<file path="config.mk">
export PLATFORM = asap7
export DESIGN_NAME = knightrider_trail_pwm
export DESIGN_NICKNAME = d
export VERILOG_FILES = /design/src/rtl/knightrider_trail_pwm.sv
export SDC_FILE = /design/constraint.sdc
export NUM_CORES = 1
export LEC_CHECK = 0
export BUFFER_PORTS_ARGS = -buffer_cell BUFx4_ASAP7_75t_R
export CAP_MARGIN = 10
export CORE_MARGIN = 2
export CORE_UTILIZATION = 64
export CORNER = WC
export CTS_CLUSTER_DIAMETER = 10
export CTS_CLUSTER_SIZE = 24
export DETAILED_ROUTE_END_ITERATION = 12
export HOLD_SLACK_MARGIN = 3.0
export PLACE_DENSITY = 0.86
export SYNTH_ARGS = -nofsm -noshare
export SYNTH_HDL_FRONTEND = slang
export SYNTH_SLANG_ARGS = --single-unit
</file>
<file path="constraint.sdc">
# times in ps, capacitances in fF
create_clock -name clk -period 970 [get_ports clk]
set_input_delay 194 -clock clk [delete_from_list [all_inputs] [get_ports clk]]
set_output_delay 194 -clock clk [all_outputs]
set_load 10 [all_outputs]
</file>
<file path="src/rtl/knightrider_trail_pwm.sv">
// ---------------------------------------------------------------------------
// knightrider_trail_pwm
//
// Afterglow PWM stage behind the Knight Rider scanner. Every LED that the
// scanner lights is set to full brightness. Every LED it does not light fades
// by DECAY_STEP on each scanner step, which leaves a fading trail behind the
// moving dot. New brightness levels are collected in a shadow set and only
// become active at a PWM period boundary, so a period is never cut short or
// stretched.
//
// Parameters
//   N_LEDS     number of LED channels (width of leds_in / pwm_o)
//   PWM_BITS   brightness resolution; LVL_MAX = 2**PWM_BITS-1
//   DECAY_STEP level removed from an unlit channel per step (1..LVL_MAX)
//
// Ports
//   clk      in   system clock, rising edge
//   arst     in   synchronous active-high reset, highest priority
//   en       in   block enable; when low, all state holds and outputs go low
//   step     in   one-cycle pulse, scanner advanced; qualifies leds_in
//   leds_in  in   scanner pattern, normally one-hot, sampled with step
//   pwm_o    out  registered PWM drive, one bit per LED
//   frame_o  out  registered one-cycle pulse when a new period starts with
//                 freshly loaded levels
// ---------------------------------------------------------------------------
module knightrider_trail_pwm #(
  parameter int N_LEDS     = 8,
  parameter int PWM_BITS   = 4,
  parameter int DECAY_STEP = 4
) (
  input  logic              clk,
  input  logic              arst,
  input  logic              en,
  input  logic              step,
  input  logic [N_LEDS-1:0] leds_in,
  output logic [N_LEDS-1:0] pwm_o,
  output logic              frame_o
);

  localparam int LVL_MAX = (1 << PWM_BITS) - 1;

  localparam logic [PWM_BITS-1:0] LVL_FULL = PWM_BITS'(LVL_MAX);
  // The counter runs 0..LVL_MAX-1, so one period lasts LVL_MAX cycles and a
  // level of LVL_MAX keeps the output high through the whole period.
  localparam logic [PWM_BITS-1:0] CNT_LAST = PWM_BITS'(LVL_MAX - 1);
  localparam logic [PWM_BITS-1:0] DECAY    = PWM_BITS'(DECAY_STEP);

  // Fade a level by DECAY, clamping at zero. The subtraction is done one bit
  // wider and signed so an underflow shows up as a negative result instead of
  // wrapping back to a bright level.
  function automatic logic [PWM_BITS-1:0] sat_decay(
    input logic [PWM_BITS-1:0] lvl
  );
    logic signed [PWM_BITS:0] diff;
    diff = $signed({1'b0, lvl}) - $signed({1'b0, DECAY});
    if (diff[PWM_BITS]) begin
      return '0;
    end
    return diff[PWM_BITS-1:0];
  endfunction

  // PWM compare: a level L is high while the counter is below L, giving
  // exactly L high cycles out of LVL_MAX.
  function automatic logic pwm_compare(
    input logic [PWM_BITS-1:0] cnt,
    input logic [PWM_BITS-1:0] lvl
  );
    return cnt < lvl;
  endfunction

  // ---- stage p0: period counter, shadow and active level sets ----
  logic [PWM_BITS-1:0] pwm_cnt_p0;
  logic [PWM_BITS-1:0] shadow_lvl_p0 [N_LEDS];
  logic [PWM_BITS-1:0] act_lvl_p0    [N_LEDS];

  logic                period_end_p0;
  logic                step_acc_p0;
  logic [PWM_BITS-1:0] shadow_nxt_p0 [N_LEDS];
  logic [N_LEDS-1:0]   pwm_nxt_p0;

  // ---- stage p1: registered pin drive ----
  logic [N_LEDS-1:0]   pwm_p1;
  logic                frame_p1;

  assign period_end_p0 = en && (pwm_cnt_p0 == CNT_LAST);
  assign step_acc_p0   = en && step;

  // Next shadow levels. leds_in is only looked at when a step is accepted.
  always_comb begin
    for (int i = 0; i < N_LEDS; i++) begin
      shadow_nxt_p0[i] = shadow_lvl_p0[i];
      if (step_acc_p0) begin
        shadow_nxt_p0[i] = leds_in[i] ? LVL_FULL : sat_decay(shadow_lvl_p0[i]);
      end
    end
  end

  // Output bits are built from the current counter and the levels that are
  // active right now; the register below adds the one-cycle delay.
  always_comb begin
    pwm_nxt_p0 = '0;
    for (int i = 0; i < N_LEDS; i++) begin
      pwm_nxt_p0[i] = en & pwm_compare(pwm_cnt_p0, act_lvl_p0[i]);
    end
  end

  always_ff @(posedge clk) begin
    if (arst) begin
      pwm_cnt_p0 <= '0;
      for (int i = 0; i < N_LEDS; i++) begin
        shadow_lvl_p0[i] <= '0;
        act_lvl_p0[i]    <= '0;
      end
      pwm_p1   <= '0;
      frame_p1 <= 1'b0;
    end else begin
      if (en) begin
        pwm_cnt_p0 <= period_end_p0 ? '0 : pwm_cnt_p0 + 1'b1;
      end
      for (int i = 0; i < N_LEDS; i++) begin
        shadow_lvl_p0[i] <= shadow_nxt_p0[i];
        // Loads the shadow value from before this edge, so a step landing on
        // the period end only becomes visible one period later.
        if (period_end_p0) begin
          act_lvl_p0[i] <= shadow_lvl_p0[i];
        end
      end
      // ---- stage p1 ----
      pwm_p1   <= pwm_nxt_p0;
      frame_p1 <= period_end_p0;
    end
  end

  assign pwm_o   = pwm_p1;
  assign frame_o = frame_p1;

endmodule

</file>
## Yosys cells after proc, flatten, opt, wreduce, memory -nomap -nowiden

Memories as Yosys holds them, arrays and structs flattened.
Cells that the tools add are included.
Widths: inputs -> output; s select.

- Add/sub/neg operators: 9
- Muxes and demuxes: 71
- Bitwise gates (word level): 24
- Equality and inequality tests: 1
- Reduce and logical (&&, ||, !) cells: 2
- Magnitude comparators: 8

Operator list:

| cell | count |
|---|---|
| $mux 4 | 49 |
| $sub 4x3->5 const B | 8 |
| $lt 4x4->1 | 8 |
| $mux 1 | 22 |
| $or 1x1->1 | 16 |
| $and 1x1->1 | 8 |
| $add 4x1->4 const B | 1 |
| $eq 4x4->1 const B | 1 |
| $logic_and 1x1->1 | 2 |

- Output and inout port bits: 9
- Input bits: 12
- Word-level logic and storage cells: 120
- Flip-flop bits (word level): 13
- Memory bits (writable): 64
- Memories: 2

Memory list:

| name | depth | width | read ports | clocked after memory_dff | wr ports | RTL line | text |
|---|---|---|---|---|---|---|---|
| act_lvl_p0 | 8 | 4 | 8 | 0 | 8 | 74 | `logic [PWM_BITS-1:0] act_lvl_p0 [N_LEDS];` |
| shadow_lvl_p0 | 8 | 4 | 8 | 0 | 8 | 73 | `logic [PWM_BITS-1:0] shadow_lvl_p0 [N_LEDS];` |

## Longest topological paths before layout

Gate-level depths: netlist of the first run.

- Depth after elaboration: 7
- Mapped depth: 7
- Gate-level depth less buffers: 4

## Worst setup path after synthesis of the first run

OpenSTA, ideal clock, no wires.

- Kind: input to register
- Start: in arst
- End: mem act_lvl_p0[0][1]
- Setup time: 29.8 ps
- Cell stages on the path: 7
- Path slack: 523.9 ps
- Buffers on the path: 3
- Required time: 940.2 ps
- Arrival time: 416.3 ps
- Cell sequence: BUFx12f -> INVx5 -> NAND2x2 -> OR5x1 -> BUFx6f -> BUFx12f -> OAI22x1

RTL lines:

| what | RTL line | text |
|---|---|---|
| from (decl) | 32 | `input logic arst,` |
| to (decl) | 74 |  |

==> out/metrics.cfg, run 1 <==
[status]
outcome=complete, no violations

[placed_design]
port_buffers=20
routabilityCongestion=0.5806
dpl_cell_area_um2=39.35
dpl.hpwl_um=384.7
place_ws_ps=305.0

[pwr]
leakage_nw=485.7
power.density_mw_per_mm2=2606
report.power.total_mw=0.1060
vdd_drop_max_mv=0.6885

[hold_path]
min_path_cells=1
min-delay-start=shadow_lvl_p0[0][4]
hold_class=register to register

[clock_network]
htree_levels=3
clk_pin_slew_worst_paths_ps=47
post-cts-setup-buffer-count=0
cts_sinks=61
clockBufferDepth=2
cts_tree=done
cts_root_buf=BUFx2
cts_resized=0
cts_buffers=9
clk_latency_ps=92
holdBufCountCts=0

[critical_path]
cp_max_fo=17
worstReg2RegStart=pwm_cnt_p0[0]
crit_type=input port to register
end_kind=register
max_stage_delay_ps=148
reg2reg_depth=4
cp-startpoint=arst
crit_slowest_cell=OR5x1
cp.required_ps=1030
critical_path.startpoint_type=input port
worstPathArrival_ps=638
r2r_setup_slack_ps=527
cp_cell_sequence=BUFx4, INVx5, NAND2x2, OR5x1, BUFx2, OAI22x1

[floorplan]
io-pin-count=21
die-area_um2=137.9
die_y_um=11.74
rows=28
chipWidth_um=11.74
core_um2=57.97
start_util_pct=66.20

[cells_and_area]
syn_to_final_growth_pct=6.040
fillerInstances=293
design_area_um2=40.69
nets=277
drive_above_1_share_pct=28.52
diodes=0
multi_input_area_um2=16.65
seq_area_um2=17.79

[timing]
min_period_ps=578.0
fmax_ghz=1.730
finalSetupViolations=0
min_period_over_period_pct=59.59
finalMaxSlewViolations=0
worst_pin_slew_ps=214.1
tns_ps=0
clock_skew_ps=7.289
whs_ps=71.43
hold_violations=0
setup_ws_ps=392.0
slew_headroom_pct=33.09
rsz0062_at_grt=no

[global_routing]
grt_usage_pct=5.106
grt_max_degree=27
grt_pass1_wl_um=904
overflow=0
grt_pass1_vias=1976

[yosys]
ys_seq_area_share_pct=46.35
synth_area_um2=38.38
async_flop_share_pct=0
ys_ff_latch=61
synth_warnings=1
syn_inst=256
avgSynthCellArea_um2=0.1499
synth_nets=268
synth_flop_cell=DFFHQNx1
synth_cell_types=30

[detailed_routing]
ant_nets=0
drc=0
drt_iter0_drc=117
totalWireLength_um=544
drt_first_pass_iters=4
viasPerCell=7.018
routedWlPerCell_um=1.669
vias=2288

[job]
drv_cap=0

-- flip-flops by register name (all words and copies together) (netlist names) --
register and cells:
pwm_cnt_p0 4, act_lvl_p0 24, frame_o 1, pwm_o 8, shadow_lvl_p0 24
-- per-layer routing --
layer | vias up | global-route usage [%] | routed length (um)
M1 | 918 | - | -
M2 | 1232 | 13.04 | 252
M3 | 120 | 7.795 | 221
M4 | 18 | 2.178 | 51
M5 | 0 | 2.358 | 18
M6 | 0 | 0 | 0
M7 | - | 0 | 0
-- worst max-delay path: cells and delay by family --
family | cells | cell delay [ps]
AND/OR/NAND/NOR | 2 | 189
AO/OA/AOI/OAI | 1 | 34
buffers and inverters | 3 | 206
-- synthesized netlist by cell type, types with 3 or more instances --
cell type / n / area [um2]
OR3x1: 3 / 0.2624
OAI22x1: 24 / 3.499
AO21x1: 17 / 1.487
BUFx12f: 5 / 1.312
AOI21x1: 11 / 1.283
OA22x2: 3 / 0.4374
NAND2x1: 16 / 1.400
DFFHQNx1: 61 / 17.79
INVx1: 23 / 1.006
OR5x1: 4 / 0.4666
OA21x2: 9 / 0.9185
MAJx2: 3 / 0.3937
BUFx2: 16 / 1.166
OR2x2: 6 / 0.5249
NOR2x1: 9 / 0.7873
AND3x1: 9 / 0.7873
NAND2x2: 3 / 0.4374
OAI21x1: 5 / 0.5832
AO221x1: 8 / 1.166
OA211x2: 8 / 0.9331
-- cell type report --
class	instances	area share [%]
clock buffer	16	3.296
multi-input combinational	147	40.92
inverter	25	2.866
tap	56	4.013
timing repair buffer	21	5.195
sequential	61	43.71
-- stage by stage --
stage	utilization, %	instances
finish	70.20	326
global placement	67.88	310
detailed placement	67.88	310
CTS	70.20	326
floorplan	-	256
global route	70.20	326
-- placed cells by master (no fill, tap or decap) --
master / count
OR3x1: 3
OA21x2: 9
AND4x1: 1
XNOR2x2: 2
OR2x2: 6
BUFx4f: 4
OA22x2: 3
BUFx2: 13
NAND2x1: 16
OA222x2: 2
AOI21x1: 11
AOI211x1: 1
OR5x1: 4
OAI21x1: 5
INVx2: 1
AO21x1: 17
NAND2x2: 3
OA211x2: 8
OAI22x1: 24
INVx1: 23
BUFx4: 20
DFFHQNx1: 61
INVx5: 1
AO221x1: 8
OR4x1: 1
NOR2x1: 9
MAJx2: 3
AND2x2: 1
NOR2x2: 1
AND3x1: 9
-- cell families (layout without fill, tap and decap cells) --
kind of cell               after synthesis  count (layout)  synth area share (%)
AOI/OAI and AO/OA                       88              88                 28.23
DFF                                     61              61                 46.35
and+or+nand+nor                         54              54                 13.30
buffers and inverters                   48              62                 10.26
adders and majority gates                3               3                 1.026
xor gates and xnor gates                 2               2                0.8359
-- worst paths after layout --
kind                       endpoint
setup / recovery  act_lvl_p0[0][11]
hold reg to reg    act_lvl_p0[0][5]
hold / removal     act_lvl_p0[0][5]
setup reg to reg  act_lvl_p0[0][11]
-- where the power goes --
group | switching [mW] | total (mW) | internal [mW]
combinational | 0.00441 | 0.00898 | 0.00426
sequential | 0.00198 | 0.0622 | 0.0601
clock | 0.0195 | 0.0348 | 0.0154
No activity file was read; power rests on OpenSTA's default activity.
==> inputs of run 2 (changes only) <==
Settings changed: ABC_AREA set to 1, CORE_UTILIZATION 64 to 61, PLACE_DENSITY 0.86 to 0.82.
Clock period 970 ps to 590 ps, I/O delays scaled along.
==> run 2 against run 1 <==
Sequential share of layout area decreased by 8.5 points. Routed wire length increased by 19%. Combinational power increased by 130%. Design area increased by 24%. Synthesized cell count increased by 41%. Clock skew increased by 1.9 ps. Cell count increased by 39%. Global-route usage increased by 0.11 points. Critical path depth unchanged. Largest cell class is now multi-input gates. Largest power group unchanged.
==> out/metrics.cfg, run 2 <==
[placed_design]
port_buffers=20
dpl.hpwl_um=492.7
routabilityCongestion=0.5579

[pwr]
vdd_drop_max_mv=1.196
power.density_mw_per_mm2=3683
report.power.total_mw=0.1863
leakage_nw=608.3

[yosys]
synth_nets=374
async_flop_share_pct=0
yosysTopAreaCellShare_pct=38.50
synth_area_um2=46.20
avgSynthCellArea_um2=0.1276
ys_seq_area_share_pct=38.50
synth.area.top_cells=DFFHQNx1 38%, NAND2x1 12%, AOI21x1 8.6%
synth_top_cell_by_area=DFFHQNx1
synth_cell_types=27
synthTopCellsByCount=66 x INVx1, 62 x NAND2x1, 61 x DFFHQNx1
ys_ff_latch=61
synth_warnings=1
syn_inst=362
synth_flop_cell=DFFHQNx1
synthMostInstantiatedCell=INVx1

[status]
outcome=complete, no violations

[critical_path]
r2r_setup_slack_ps=187
worstPathArrival_ps=469
critPathTopFamily=buffers and inverters
end_kind=register
crit_slowest_cell=DFFHQNx1
cp_cell_sequence=INVx1, NOR3x1, AOI21x1, BUFx2, NAND2x1, NAND2x2
path_buf_inv=2
critical_path.startpoint_type=register
crit_type=register to register
cp_max_fo=20
max_stage_delay_ps=109
cp.required_ps=657

[timing]
slew_headroom_pct=16.44
finalSetupViolations=0
clock_skew_ps=9.214
tns_ps=0
min_period_ps=402.7
rsz0062_at_grt=no
finalMaxSlewViolations=0
fmax_ghz=2.483
worst_pin_slew_ps=267.4
hold_violations=0
min_period_over_period_pct=68.26

[job]
drv_cap=0

[clock_network]
cts_buffers=9
cts_sinks=61
cts_tree=done
htree_levels=3
cts_resized=0
holdBufCountCts=0
clockBufferDepth=2
clk_latency_ps=92
cts_root_buf=BUFx2
post-cts-setup-buffer-count=0
clk_pin_slew_worst_paths_ps=49

[floorplan]
die_y_um=12.70
core_um2=72.32
rows=31
chipWidth_um=12.70
die-area_um2=161.4
start_util_pct=63.89
io-pin-count=21

[cells_and_area]
diodes=0
fillerInstances=384
drive_above_1_share_pct=18.93
final_common_cell=INVx1
syn_to_final_growth_pct=9.435
nets=398
final_cell_mix=65 x INVx1, 62 x NAND2x1, 61 x DFFHQNx1, 34 x AOI21x1, 26 x NOR2x1

[hold_path]
hold_class=input port to register

[detailed_routing]
drt_first_pass_iters=2
routedWlPerCell_um=1.426
m2Wirelength_um=275
viasPerCell=6.086
wl_m4_um=51
totalWireLength_um=646
route.m3.wl_um=302
drt_iter0_drc=103
drc=0
ant_nets=0
vias=2757

[global_routing]
grt_pass1_vias=2665
overflow=0
grt_max_degree=30
grt_usage_pct=5.213
grt_pass1_wl_um=1139

run 2: cell count changes after synthesis, sizes merged, moves of 14 or more:
| cell | delta |
|---|---|
| NAND2 | +56 |
| INV | +43 |
| AOI21 | +23 |
| OAI22 | -22 |
| NAND3 | +18 |
| NOR2 | +18 |
| AOI22 | +14 |
run 2: cell type report:
type,count,area (um2),area share (%)
Clock buffer,14,1.371,2.710
Clock inverter,2,0.1458,0.2884
Inverter,68,3.033,5.998
Multi-Input combinational cell,218,23.79,47.06
Sequential cell,61,17.79,35.18
Tap cell,62,1.808,3.576
Timing Repair Buffer,28,2.624,5.190
run 2: worst paths after layout:
| path | start | to | cells after the start |
|---|---|---|---|
| max reg2reg | pwm_cnt_p0[0] | act_lvl_p0[0][1] | 6 |
| min | leds_in[0] | shadow_lvl_p0[0][2] | 3 |
| max | pwm_cnt_p0[0] | act_lvl_p0[0][1] | 6 |
| min reg2reg | act_lvl_p0[0][13] | pwm_o[3] | 2 |
run 2: where the power goes:
group          internal (mW)  switching [mW]  total [mW]
registers             0.0993         0.00218       0.102
clock network         0.0302          0.0340      0.0642
logic                0.00743          0.0125      0.0204
total                  0.137          0.0487       0.186
run 2: metrics by stage:
stage | cell area (um2) | util [%] | hold WS [ps] | setup slack [ps] | std cells
after floorplan | 46.20 | - | 94.37 | 226.9 | 362
after global placement | 49.05 | 67.82 | 96.49 | 128.8 | 437
after detailed placement | 49.05 | 67.82 | 97.37 | 123.5 | 437
after CTS | 50.56 | 69.92 | 62.19 | 188.3 | 453
after global routing | 50.56 | 69.92 | 56.47 | 173.7 | 453
final | 50.56 | 69.92 | 64.63 | 187.3 | 453
run 2: per-layer routing:
layer  share of wire (%)  up-vias  GRT usage, %
M1                     -     1179             -
M2                    43     1458         12.02
M3                    47      103         9.784
M4                   7.9       17         1.626
M5                   2.5        0         1.990
M6                     0        0             0
M7                     0        -             0
run 2: kinds of logic after synthesis:
family / Yosys count / share of synthesized area, %
AND/OR/NAND/NOR: 141 / 32.41
buffers and inverters: 83 / 10.00
AO/OA/AOI/OAI: 77 / 19.09
flip-flops: 61 / 38.50
run 2: worst min-delay path: stages:
cell     delay, ps
BUFx4           36
AOI22x1         17
AOI21x1         14
==> inputs of run 3 (changes only) <==
Clock period 590 ps to 420 ps, I/O delays scaled along.
==> run 3 against run 2 <==
Cell count up 0.44%. Worst hold slack worse by 32 ps. Clock power increased by 34%. Sequential share of layout area shrank 0.19 points. First-iteration DRC count is 35% lower. Sequential power rose by 40%. Global-route usage rose by 0.26 points. Total power increased by 38%. Fmax is 9.8% higher. Clock skew down 0.90 ps. Non-clock buffer count rose by 4. Largest cell class unchanged. Largest power group unchanged.
==> out/metrics.cfg, run 3 (synthesis gave the netlist of run 2 again) <==
[pwr]
leakage_nw=621.1
vdd_drop_max_mv=1.319
power.density_mw_per_mm2=5063
report.power.total_mw=0.2574

[clock_network]
htree_levels=3
clk_latency_ps=92
cts_tree=done
clk_pin_slew_worst_paths_ps=47
holdBufCountCts=0
cts_resized=0
cts_buffers=9
cts_root_buf=BUFx2
cts_sinks=61
post-cts-setup-buffer-count=0
clockBufferDepth=2

[global_routing]
overflow=0
grt_usage_pct=5.471
grt_max_degree=31
grt_pass1_wl_um=1194
grt_pass1_vias=2721

[cells_and_area]
syn_to_final_growth_pct=10.03
final_common_cell=INVx1
nets=402
fillerInstances=380
drive_above_1_share_pct=19.34
final_cell_mix=65 x INVx1, 62 x NAND2x1, 61 x DFFHQNx1, 34 x AOI21x1, 26 x NOR2x1
diodes=0
design_area_um2=50.84

[placed_design]
dpl.hpwl_um=528.2
dpl_cell_area_um2=49.47
routabilityCongestion=0.5427
port_buffers=20

[detailed_routing]
viasPerCell=6.070
route.m3.wl_um=309
vias=2762
totalWireLength_um=673
drt_first_pass_iters=3
wl_m4_um=48
m2Wirelength_um=289
drc=0
routedWlPerCell_um=1.479
drt_iter0_drc=67
ant_nets=0

[timing]
tns_ps=0
min_period_ps=366.7
fmax_ghz=2.727
worst_pin_slew_ps=194.0
slew_headroom_pct=39.37
finalMaxSlewViolations=0
rsz0062_at_grt=no
min_period_over_period_pct=87.32
finalSetupViolations=0
hold_violations=0
clock_skew_ps=8.314

[critical_path]
worstPathArrival_ps=436
critical_path.startpoint_type=register
end_kind=register
cp.required_ps=489
crit_type=register to register
cp_max_fo=19

[hold_path]
hold_class=input port to register

[floorplan]
rows=31
io-pin-count=21
core_um2=72.32
die-area_um2=161.4
start_util_pct=63.89
chipWidth_um=12.70
die_y_um=12.70

[status]
outcome=complete, no violations

[job]
drv_cap=0

[run 3: changes by cell type in the layout (fill, tap and decap cells not counted)]
cell    previous run  this run
BUFx2             18        17
BUFx3              0         4
BUFx6f             0         1
INVx3              3         1
[run 3: through the flow]
step	utilization (%)	hold WS, ps	worst slack [ps]	cells
floorplan	-	94.25	58.60	362
global placement	68.41	96.34	61.27	441
detailed placement	68.41	96.59	56.61	441
CTS	70.30	30.46	55.41	455
global route	70.30	26.16	39.89	455
finish	70.30	33.09	53.26	455
[run 3: final timing paths]
check,slack [ps],start,endpoint,cells after the start
min reg2reg,91,shadow_lvl_p0[1][6],shadow_lvl_p0[1][7],2
max,53,pwm_cnt_p0[0],act_lvl_p0[0][10],6
min,33,leds_in[6],shadow_lvl_p0[1][10],3
max reg2reg,53,pwm_cnt_p0[0],act_lvl_p0[0][10],6
[run 3: worst max-delay path, stage by stage (launching register included)]
cell and delay (ps):
DFFHQNx1 109, INVx1 40, NOR3x1 32, AOI21x1 27, BUFx3 70, NAND2x1 37, NAND2x2 25
[run 3: cell type report]
class	instances	area [um2]	area share [%]
clock buffers	14	1.371	2.696
multi-input cells	218	23.79	46.80
repair buffers	32	3.047	5.994
flip-flops and latches	61	17.79	34.99
well taps	62	1.808	3.556
inverters	68	3.033	5.965
[run 3: power by group]
part / internal (mW) / switching [mW]
clock network: 0.0408 / 0.0451
registers: 0.140 / 0.00308
logic: 0.0106 / 0.0177
total: 0.191 / 0.0658
[run 3: routing by layer]
metal	GRT usage (%)	share of wire [%]
M4	1.699	7.1
M5	2.387	3.7
M6	0	0
M3	10.26	46
M7	0	0
M2	12.37	43
